`src/rtl/sram_arb_pkg.sv`:
```
// Shared types and constants for the SRAM round-robin arbiter.
// tag_t index is sized for the largest legal requester count (8).
package sram_arb_pkg;
    localparam int MAX_RD_LAT = 4;
    localparam int MAX_REQ    = 8;
    localparam int TAG_IDX_W  = $clog2(MAX_REQ);

    typedef enum logic [1:0] {RUN, DRAIN, DONE} arb_state_e;

    typedef struct packed {
        logic                 valid;
        logic [TAG_IDX_W-1:0] idx;
    } tag_t;
endpackage

```
`src/rtl/rr_arbiter.sv`:
```
// Combinational round-robin picker: first requester at or after ptr wins.
module rr_arbiter #(
    parameter int N  = 4,
    parameter int IW = (N > 1) ? $clog2(N) : 1
) (
    input  logic [N-1:0]  req,
    input  logic [IW-1:0] ptr,
    input  logic          en,
    output logic [N-1:0]  gnt,
    output logic [IW-1:0] gnt_idx
);
    logic          found;
    logic [IW-1:0] j;

    always_comb begin
        gnt     = '0;
        gnt_idx = '0;
        found   = 1'b0;
        j       = '0;
        for (int k = 0; k < N; k++) begin
            j = IW'((int'(ptr) + k) % N);
            if (en && !found && req[j]) begin
                found   = 1'b1;
                gnt[j]  = 1'b1;
                gnt_idx = j;
            end
        end
    end
endmodule

```
`src/rtl/sram_if_arbiter.sv`:
```
// Shares one single-port SRAM among NUM_REQ requesters; read data is routed
// back through a tag pipeline matched to RD_LAT, with a flush/drain handshake.
module sram_if_arbiter
    import sram_arb_pkg::*;
#(
    parameter int NUM_REQ = 4,
    parameter int ADDR_W  = 32,
    parameter int DATA_W  = 32,
    parameter int RD_LAT  = 1
) (
    input  logic                      clk,
    input  logic                      rst,
    input  logic [ADDR_W-1:0]         start_addr,
    input  logic [NUM_REQ-1:0]        req_valid,
    output logic [NUM_REQ-1:0]        req_ready,
    input  logic [NUM_REQ-1:0]        req_we,
    input  logic [NUM_REQ*ADDR_W-1:0] req_addr,
    input  logic [NUM_REQ*DATA_W-1:0] req_wdata,
    output logic [NUM_REQ-1:0]        rsp_valid,
    output logic [DATA_W-1:0]         rsp_rdata,
    output logic                      sram_en,
    output logic                      sram_we,
    output logic [ADDR_W-1:0]         sram_addr,
    output logic [DATA_W-1:0]         sram_wdata,
    input  logic [DATA_W-1:0]         sram_rdata,
    input  logic                      flush,
    output logic                      flush_done,
    output logic                      busy
);
    localparam int IW     = (NUM_REQ > 1) ? $clog2(NUM_REQ) : 1;
    localparam int STAGES = RD_LAT + 1;

    arb_state_e                state_q, state_d;
    logic [IW-1:0]             ptr_q, ptr_d;
    logic                      sram_en_q, sram_en_d;
    logic                      sram_we_q, sram_we_d;
    logic [ADDR_W-1:0]         sram_addr_q, sram_addr_d;
    logic [DATA_W-1:0]         sram_wdata_q, sram_wdata_d;
    tag_t [STAGES-1:0]         tag_q, tag_d;

    logic [NUM_REQ-1:0]        gnt;
    logic [IW-1:0]             gnt_idx;
    logic                      gnt_en;
    logic                      accept;
    logic                      upstream_busy;

    rr_arbiter #(.N(NUM_REQ), .IW(IW)) u_rr (
        .req     (req_valid),
        .ptr     (ptr_q),
        .en      (gnt_en),
        .gnt     (gnt),
        .gnt_idx (gnt_idx)
    );

    assign gnt_en    = (state_q == RUN) && !flush;
    assign accept    = |gnt;
    assign req_ready = gnt;

    always_comb begin
        ptr_d        = ptr_q;
        sram_en_d    = accept;
        sram_we_d    = accept && req_we[gnt_idx];
        sram_addr_d  = sram_addr_q;
        sram_wdata_d = sram_wdata_q;
        if (accept) begin
            ptr_d        = (gnt_idx == IW'(NUM_REQ - 1)) ? '0 : gnt_idx + 1'b1;
            sram_addr_d  = start_addr + req_addr[gnt_idx*ADDR_W +: ADDR_W];
            sram_wdata_d = req_wdata[gnt_idx*DATA_W +: DATA_W];
        end
    end

    // Only reads enter the tag pipe; the last stage lines up with sram_rdata.
    always_comb begin
        tag_d[0].valid = accept && !req_we[gnt_idx];
        tag_d[0].idx   = TAG_IDX_W'(gnt_idx);
        for (int s = 1; s < STAGES; s++) tag_d[s] = tag_q[s-1];
    end

    always_comb begin
        busy          = 1'b0;
        upstream_busy = 1'b0;
        for (int s = 0; s < STAGES; s++) begin
            busy = busy | tag_q[s].valid;
            if (s < STAGES - 1) upstream_busy = upstream_busy | tag_q[s].valid;
        end
    end

    // DRAIN exits once nothing but the final (currently responding) stage is
    // occupied, so flush_done lands the cycle after the last rsp_valid.
    always_comb begin
        state_d = state_q;
        case (state_q)
            RUN:     if (flush) state_d = DRAIN;
            DRAIN:   if (!upstream_busy) state_d = DONE;
            DONE:    state_d = RUN;
            default: state_d = RUN;
        endcase
    end

    always_ff @(posedge clk) begin
        if (rst) begin
            state_q      <= RUN;
            ptr_q        <= '0;
            sram_en_q    <= 1'b0;
            sram_we_q    <= 1'b0;
            sram_addr_q  <= '0;
            sram_wdata_q <= '0;
            tag_q        <= '0;
        end else begin
            state_q      <= state_d;
            ptr_q        <= ptr_d;
            sram_en_q    <= sram_en_d;
            sram_we_q    <= sram_we_d;
            sram_addr_q  <= sram_addr_d;
            sram_wdata_q <= sram_wdata_d;
            tag_q        <= tag_d;
        end
    end

    assign sram_en    = sram_en_q;
    assign sram_we    = sram_we_q;
    assign sram_addr  = sram_addr_q;
    assign sram_wdata = sram_wdata_q;
    assign flush_done = (state_q == DONE);
    assign rsp_rdata  = sram_rdata;
    assign rsp_valid  = tag_q[STAGES-1].valid ? (NUM_REQ'(1) << tag_q[STAGES-1].idx) : '0;
endmodule

```
`config.mk`:
```
export PLATFORM = ihp-sg13g2
export DESIGN_NAME = sram_if_arbiter
export DESIGN_NICKNAME = d
export VERILOG_FILES = /design/src/rtl/sram_arb_pkg.sv /design/src/rtl/rr_arbiter.sv /design/src/rtl/sram_if_arbiter.sv
export SDC_FILE = /design/constraint.sdc
export NUM_CORES = 1
export LEC_CHECK = 0
export BUFFER_PORTS_ARGS = -buffer_cell sg13g2_buf_4
export CAP_MARGIN = 30
export CORE_ASPECT_RATIO = 0.6
export CORE_MARGIN = 20
export CORE_UTILIZATION = 45
export DETAILED_ROUTE_END_ITERATION = 6
export PLACE_DENSITY_LB_ADDON = 0.1
export SETUP_SLACK_MARGIN = 0.3
export SLEW_MARGIN = 20
export SYNTH_ARGS = -nofsm -noshare
export SYNTH_HDL_FRONTEND = slang
export SYNTH_SLANG_ARGS = --single-unit
```
`constraint.sdc`:
```
create_clock -name clk -period 11.15 [get_ports clk]
set_input_delay 2.7875 -clock clk [delete_from_list [all_inputs] [get_ports clk]]
set_output_delay 2.7875 -clock clk [all_outputs]
set_load 0.01 [all_outputs]
```
* Yosys cells after proc, flatten, opt, wreduce, memory -nomap -nowiden *
Cells that the tools add are included.
W data, S select, Z words.

storage, ports and cells
  bits in read-only memories = 0
  RAM bits = 0
  memories kept = 0
  bits in registers = 78
  input bits = 331
  output and inout bits = 108
  latch bits = 0

cells by class
  add/subtract/negate cells = 5
  shift operators = 3
  bitwise logic cells = 4
  magnitude comparators = 9
  $mul = 0
  equal/unequal tests = 5
  divide/modulo/power cells = 0
  reductions and logical operators = 22
  mux-type cells = 34

operator list
  operator               number
  $shiftx A128 B8 Y32    2
  $add A32 B32 Y32       1
  $mux W4                5
  $lt A2 B3 Y1 const B   5
  $logic_and A1 B1 Y1    14
  $mux W2                7
  $mux W1                12
  $or A4 B4 Y4           3
  $bmux W1 S2            5
  $demux W1 S2           4
  $ge A2 B1 Y1 const B   4
  $logic_not A1 Y1       5
  $add A2 B1 Y2 const B  2
  $add A2 B2 Y2 const B  2
  $eq A2 B2 Y1 const B   2
  $ne A2 B2 Y1 const B   2
  $pmux W2 S2            1
  $reduce_or A4 Y1       1
  $shl A1 B3 Y4 const A  1
  $eq A2 B1 Y1 const B   1
  $logic_not A2 Y1       1
  $reduce_and A2 Y1      1
  $or A1 B1 Y1           1

* Longest topological paths before layout *
Gate-level depths: netlist (run 1).

  word-level depth = 20
  mapped depth = 23
  mapped depth without buffers = 17

* By module *
From an unflattened synthesis (run 1), not the netlist that was laid out.

second synthesis, totals
  cell total of the unflattened synthesis = 783
  area, all modules = 12139.9 µm²

modules (own cells, without submodules)
  module           times used  cells each  area an instance (µm²)  sequential area each (µm²)
  sram_if_arbiter  1           742         11744.4                 3723.1
  rr_arbiter       1           41          395.5                   0.0

* Worst setup path before layout (run 1) *
No wires, ideal clock.

  kind = input-to-output
  from = input port flush
  to = output port req_ready[0]
  path buffers = 1
  cell stages on the path = 6
  data arrival time = 3.512 ns
  setup slack = 4.851 ns
  path through = nor3_1 > buf_1 > nand3b_1 > o21ai_1 > nand2_1 > o21ai_1

between the ends
  word-level cells in the longest chain between the ends = 16
  elaborated cells on any way between the ends = 22
  those cells by class = mux: 7; bitwise: 3; reduce/logical: 12

RTL lines
  item                              RTL line               text
  start, declared                   sram_if_arbiter.sv:26  input logic flush,
  $logic_not A1 Y1 (*)              sram_if_arbiter.sv:55  assign gnt_en = (state_q == RUN) && !flush;
  $logic_and A1 B1 Y1 (*)           sram_if_arbiter.sv:55
  $logic_and A1 B1 Y1               rr_arbiter.sv:22       if (en && !found && req[j]) begin
  $mux W1                           rr_arbiter.sv:22
  $logic_not A1 Y1                  rr_arbiter.sv:22
  $logic_and A1 B1 Y1 (2 in a row)  rr_arbiter.sv:22
  $mux W1                           rr_arbiter.sv:22
  $logic_not A1 Y1                  rr_arbiter.sv:22
  $logic_and A1 B1 Y1 (2 in a row)  rr_arbiter.sv:22
  $mux W1                           rr_arbiter.sv:22
  $logic_not A1 Y1                  rr_arbiter.sv:22
  $logic_and A1 B1 Y1 (2 in a row)  rr_arbiter.sv:22
  $mux W4 (*)                       rr_arbiter.sv:22
  end, declared                     sram_if_arbiter.sv:15  output logic [NUM_REQ-1:0] req_ready,

Mark *: on every way between the ends. The rest lies on a longest branch, timed or not.

* Final worst setup path (run 1) *
  from = input port req_valid[0]
  to = output port req_ready[3]

between the ends
  word-level cells in the longest chain between the ends = 16
  elaborated cells on any way between the ends = 28
  those cells by class = mux: 15; bitwise: 3; reduce/logical: 10

RTL lines
  item                              RTL line               text
  start, declared                   sram_if_arbiter.sv:14  input logic [NUM_REQ-1:0] req_valid,
  $bmux W1 S2                       rr_arbiter.sv:22
  $mux W1 (not written as such)     rr_arbiter.sv:22
  $logic_and A1 B1 Y1               rr_arbiter.sv:22
  $mux W1                           rr_arbiter.sv:22
  $logic_not A1 Y1                  rr_arbiter.sv:22
  $logic_and A1 B1 Y1 (2 in a row)  rr_arbiter.sv:22
  $mux W1                           rr_arbiter.sv:22
  $logic_not A1 Y1                  rr_arbiter.sv:22
  $logic_and A1 B1 Y1 (2 in a row)  rr_arbiter.sv:22
  $mux W1                           rr_arbiter.sv:22
  $logic_not A1 Y1                  rr_arbiter.sv:22
  $logic_and A1 B1 Y1 (2 in a row)  rr_arbiter.sv:22
  $mux W4 (*)                       rr_arbiter.sv:22

Mark *: on every way between the ends. The rest lies on a longest branch, timed or not. The select of a mux whose other input is x is not followed.

==> results.cfg, run 1 <==
[synth]
synth_area_um2 = 12600
ys_seq_area_share_pct = 29.5
yosys.area_share.simple_pct = 23.6
netlist.area_leader.share_pct = 29.5
yosysWarnings = 1
synthDistinctLibCells = 41
synthXorXnorAreaFrac_pct = 6.09
synthMuxAreaShare_pct = 17.6
synth_largest_area_cell = dfrbpq_1
syn_avg_cell_area_um2 = 14.8
synth_comb_area_leader = simple AND/OR/NAND/NOR gates
synth-compound-area-share_pct = 14.5
synth_seq_cells = 76
synth_flop_cell = dfrbpq_1
synth_cells = 853
synthTopCellsByArea = dfrbpq_1 (29%), mux4_1 (12%), nand2_1 (5.8%), mux2_1 (5.0%), xnor2_1 (4.7%)

[worst_setup_path]
cp-endpoint = req_ready[3]
r2r_end = sram_addr[30]
arrival_ns = 3.97
r2r_start = ptr_q[1]
path_buf_inv = 3
critPathSlowestCell = nand3_1
slowest_delay_ns = 0.37
ff2ff_setup_slack_ns = 6.94
r2r_cells = 20
path_delay_family = simple AND/OR/NAND/NOR gates
start_kind = input port
cp_cell_sequence = buf_4 > buf_1 > nor2b_1 > a221oi_1 > nand3_1 > nor2_1 > buf_4
startpoint = req_valid[0]
cp_max_fo = 8
crit_required_ns = 8.36
crit_top_cell = buf_4
crit_type = input port to output port
endpoint_kind = output port
path_depth = 7

[clock_tree]
clkTransAtPathRegs_ns = 0.03
htree_levels = 4
cts-root-buf = buf_8
holdBufCountCts = 0
numClockSinks = 76
cts_resized = 0
cts_tree = done
post_cts.repair.setup_buffers = 0
clkLatencyLatePin_ns = 0.29
clock_path_buffers = 2
cts_made_buffers = 17

[sta]
max_freq_mhz = 148
drv_fanout = 1
rsz0062_at_grt = false
setup_viol = 0
finalCritPeriodShare_pct = 60.6
final-hold-violation-count = 0
final.min_clock_period_ns = 6.75
tightest_slew_ns = 0.697
drv_slew = 0
relSlewSlack_pct = 72.2
setup_tns_ns = 0
clock_skew_ns = 0.00524

[floorplanning]
coreArea_um2 = 26900
io_pins = 439
num_rows = 33
nWellTaps = 0
die_x_um = 256
die_area_um2 = 43500
die_h_um = 170
start_util_pct = 46.9

[power_and_ir_drop]
internal_power_mw = 0.827
pwr-share-seq_pct = 39.7
comb_power_share_pct = 32.6
peakVddDrop_mv = 1.95
p_per_area_nw_per_um2 = 58.3
swShare_pct = 24.9
pwr-share-clk_pct = 27.7
switchingPower_mw = 0.274
p_leak_nw = 667

[finish]
fillerInstances = 1306
fin_util_pct = 70.0
nets = 1612
antenna_cells = 0
seqCellArea_um2 = 3720
area_growth_pct = 49.5
multiInputGateArea_um2 = 7810
final_cell_area_um2 = 18900
layout-drive-gt1-share_pct = 31.9

[detailed_routing]
drc_errors = 0
initialDrtViolationCount = 276
drtPass1Iterations = 5
ant_nets = 0
wl_per_cell_um = 29.8
num_vias = 7231
wl_mm = 38.3
vias_per_cell = 5.64

[global_route]
grt_pass1_wl_mm = 56.9
grt_pass1_vias = 7812
antenna_found_initial = 0
grt_start_max_net_pins = 17
grt.total_usage_pct = 11.4
overflow = 0

[run_status]
violations = max-fanout violations
status = complete, but fails checks

[placed_design]
detailed_place_hpwl_mm = 33.6
placed_cell_area_um2 = 18100
port_buffers = 374
routabilityCongestion = 0.590

[min_path]
min_from = tag_d[4]
holdCritPathClass = flop to flop

[run]
drv_cap = 0
## worst min-delay path by stage
stage          cells past startpoint        to  slack, ns
6_report                           1  tag_q[4]       0.25
5_1_grt                            1  tag_q[4]       0.26
4_1_cts                            1  tag_q[4]       0.25
3_5_place_dp                       1  tag_q[4]       0.25
3_3_place_gp                       1  tag_q[4]       0.25
2_1_floorplan                      1  tag_q[4]       0.25
## state kept, by name (all words and copies together) (netlist names)
name and flops:
ptr_q 2, sram_addr 32, sram_en 1, sram_wdata 32, sram_we 1, state_q 2
tag_d 2, tag_q 3, upstream_busy 1
## placed cells by master (no fill, tap or decap), types with 16 or more instances in the layout
cell / n
nor3_1: 32
nor2_1: 73
mux2_1: 35
a21oi_1: 55
a22oi_1: 29
o21ai_1: 61
dfrbpq_1: 76
buf_1: 57
mux4_1: 41
inv_1: 34
nand2_1: 101
nand3_1: 18
buf_16: 16
buf_4: 374
tiehi: 76
and2_1: 24
nor2b_1: 16
xnor2_1: 41
## worst reg2reg max path, stage by stage (launching register included)
cell and delay [ns]:
dfrbpq_1 0.23, buf_1 0.18, nand2_2 0.08, a21oi_1 0.14, nor4_2 0.57, buf_1 0.43, buf_1 0.38, mux4_1 0.39
and2_1 0.11, a21o_1 0.13, a221oi_1 0.17, nand4_1 0.15, a21o_2 0.18, a22oi_1 0.11, nor4_2 0.10, o21ai_1 0.09
nand3_1 0.11, o21ai_1 0.22, a21o_1 0.18, a21oi_2 0.07, nor3_2 0.08
## synthesized netlist by cell type, types with 15 or more instances
| master | instances |
|---|---|
| nand2_1 | 101 |
| o21ai_1 | 61 |
| inv_1 | 30 |
| a21oi_1 | 55 |
| a22oi_1 | 29 |
| mux4_1 | 41 |
| xnor2_1 | 41 |
| nor2_1 | 73 |
| mux2_1 | 35 |
| a221oi_1 | 15 |
| nor2b_1 | 16 |
| buf_1 | 78 |
| nor3_1 | 32 |
| dfrbpq_1 | 76 |
| and2_1 | 24 |
| a21o_1 | 15 |
| nand3_1 | 18 |
## kinds of logic after synthesis
kind of cell | count (synthesis)
flip-flops | 76
buffers and inverters | 129
XOR/XNOR | 53
AND/OR/NAND/NOR | 338
other | 1
multiplexers | 77
AO/OA/AOI/OAI | 179
## stage by stage
stage	total power [mW]	std cells	setup WS [ns]	hold WS, ns
after floorplan	0.649	928	4.85	0.246
after global placement	0.791	1262	4.36	0.251
after CTS	1.11	1283	4.39	0.251
after global routing	1.15	1283	4.21	0.257
after detailed placement	0.797	1262	4.24	0.249
final	1.10	1283	4.40	0.255
## layer usage
layer | GRT usage (%) | routed length [um]
Metal2 | 29.0 | 21400
Metal4 | 0.0407 | 646
Metal5 | 0 | 0
Metal3 | 18.0 | 16200
## power groups by stage
stage / combinational (mW) / clock, mW / sequential (mW)
global placement: 0.352 / 0 / 0.439
finish: 0.359 / 0.305 / 0.437
floorplan: 0.205 / 0 / 0.443
CTS: 0.360 / 0.310 / 0.437
global route: 0.391 / 0.320 / 0.440
detailed placement: 0.357 / 0 / 0.440
## area by class of cell
type | count | area share [%]
Timing Repair Buffer | 431 | 31.0
Sequential cell | 76 | 19.7
Multi-Input combinational cell | 647 | 41.4
Clock buffer | 17 | 3.97
Clock inverter | 4 | 0.115
Tie cell | 76 | 2.92
Inverter | 32 | 0.942
Power figures use the tool's default switching activity.
==> run 2: changes to the inputs <==
==> constraint.sdc (replaced) <==
create_clock -name clk -period 7 [get_ports clk]
set_input_delay 1.75 -clock clk [delete_from_list [all_inputs] [get_ports clk]]
set_output_delay 1.75 -clock clk [all_outputs]
set_load 0.01 [all_outputs]
==> results.cfg, run 2 (synthesized netlist as in run 1, its figures left out) <==
[run_status]
status = complete, but fails checks
violations = max-fanout violations

[sta]
drv_fanout = 1
rsz0062_at_grt = false
setup_viol = 0
drv_slew = 0
relSlewSlack_pct = 77.3
clock_skew_ns = 0.00671
finalCritPeriodShare_pct = 74.8
final-hold-violation-count = 0
tightest_slew_ns = 0.568
setup_tns_ns = 0
final.min_clock_period_ns = 5.23
setup_slack_ns = 1.77
max_freq_mhz = 191

[worst_setup_path]
cp-endpoint = sram_addr[30]
r2r_end = sram_addr[30]
r2r_start = ptr_q[1]
start_kind = input port
path_buf_inv = 5
path_delay_family = simple AND/OR/NAND/NOR gates
crit_top_cell = buf_1
slowest_delay_ns = 0.40
startpoint = req_valid[1]
ff2ff_setup_slack_ns = 2.87
endpoint_kind = flop
r2r_cells = 20
crit_type = input port to flop
cp_cell_sequence = buf_4 > buf_1 > nor2_2 > and2_1 > nor4_2 > buf_1 > buf_1 > buf_1 > mux4_1 > nor2_1 > or4_1 > a21oi_1 > a22oi_1 > nor4_2 > a21oi_2 > nor4_2 > o21ai_1 > a21o_1 > a21oi_2 > nor3_2
path_depth = 20
cp_max_fo = 8
crit_required_ns = 7.17
arrival_ns = 5.40
critPathSlowestCell = buf_1

[floorplanning]
die_area_um2 = 43500
coreArea_um2 = 26900
die_x_um = 256
num_rows = 33
io_pins = 439
nWellTaps = 0
start_util_pct = 46.9
die_h_um = 170

[detailed_routing]
ant_nets = 0
wl_mm = 38.3
wl_metal3_mm = 16.2
drtPass1Iterations = 4
num_vias = 7328
top_layer = Metal5
initialDrtViolationCount = 309
wl_per_cell_um = 29.7
drc_errors = 0
vias_per_cell = 5.69
wl_metal4_um = 626
wl_metal2_mm = 21.5

[global_route]
antenna_found_initial = 0
grt_start_max_net_pins = 17
grt_pass1_vias = 7886
grt_pass1_wl_mm = 56.7
overflow = 0
grt.total_usage_pct = 11.4

[placed_design]
pre_cts_ws_ns = 1.46
routabilityCongestion = 0.594
port_buffers = 374
detailed_place_hpwl_mm = 33.7

[power_and_ir_drop]
finalPower_mw = 1.76
p_per_area_nw_per_um2 = 92.8
p_leak_nw = 664
peakVddDrop_mv = 4.84

[finish]
nets = 1617
layout_common_cells = buf_4 (374), nand2_1 (101), dfrbpq_1 (76), tiehi (76), nor2_1 (73)
fin_util_pct = 70.2
layout-drive-gt1-share_pct = 31.8
layout_commonest_cell = buf_4
fillerInstances = 1307
antenna_cells = 0
area_growth_pct = 49.7

[clock_tree]
clkLatencyLatePin_ns = 0.29
clock_path_buffers = 2
cts_resized = 0
clkTransAtPathRegs_ns = 0.03
cts_made_buffers = 17
htree_levels = 4
cts_tree = done
numClockSinks = 76
post_cts.repair.setup_buffers = 0
holdBufCountCts = 0
cts-root-buf = buf_8

[run]
drv_cap = 0

[min_path]
holdCritPathClass = flop to flop
[run 2: worst reg2reg max path, stage by stage, from the launching register on]
cell	delay [ns]
dfrbpq_1	0.19
buf_1	0.18
buf_1	0.19
nor2_2	0.09
and2_1	0.13
nor4_2	0.38
buf_1	0.40
buf_1	0.38
buf_1	0.30
mux4_1	0.26
nor2_1	0.06
or4_1	0.21
a21oi_1	0.11
a22oi_1	0.11
nor4_2	0.28
a21oi_2	0.08
nor4_2	0.21
o21ai_1	0.19
a21o_1	0.15
a21oi_2	0.08
nor3_2	0.05
[run 2: worst min path at each step]
stage / start / to / slack [ns] / cells past startpoint
floorplan: tag_d[4] / tag_q[4] / 0.25 / 1
global placement: tag_d[4] / tag_q[4] / 0.25 / 1
detailed placement: tag_d[4] / tag_q[4] / 0.25 / 1
CTS: tag_d[5] / tag_q[5] / 0.25 / 1
global route: tag_d[4] / tag_q[4] / 0.26 / 1
finish: tag_d[4] / tag_q[4] / 0.26 / 1
[run 2: cell type report]
type	instances	area, um^2	area share [%]
Clock buffer	17	749	3.96
Clock inverter	4	21.8	0.115
Inverter	32	178	0.940
Multi-Input combinational cell	647	7810	41.3
Sequential cell	76	3720	19.7
Tie cell	76	552	2.92
Timing Repair Buffer	436	5880	31.1
[run 2: per-stage QoR]
stage | cell area [um^2] | hold WS [ns] | instances
after floorplan | 13200 | 0.246 | 928
after global placement | 18100 | 0.250 | 1267
after detailed placement | 18100 | 0.250 | 1267
after CTS | 18900 | 0.253 | 1288
after global routing | 18900 | 0.259 | 1288
final | 18900 | 0.258 | 1288
[run 2: where the power goes]
part / internal, mW / total, mW / switching, mW
sequential: 0.672 / 0.696 / 0.0238
clock: 0.343 / 0.488 / 0.144
combinational: 0.302 / 0.571 / 0.269
total: 1.32 / 1.76 / 0.437
[run 2: routing by layer]
| layer | up-vias | track usage [%] |
|---|---|---|
| Metal5 | - | 0 |
| Metal4 | 2 | 0.142 |
| Metal3 | 113 | 17.8 |
| Metal2 | 3333 | 28.9 |
| Metal1 | 3880 | - |
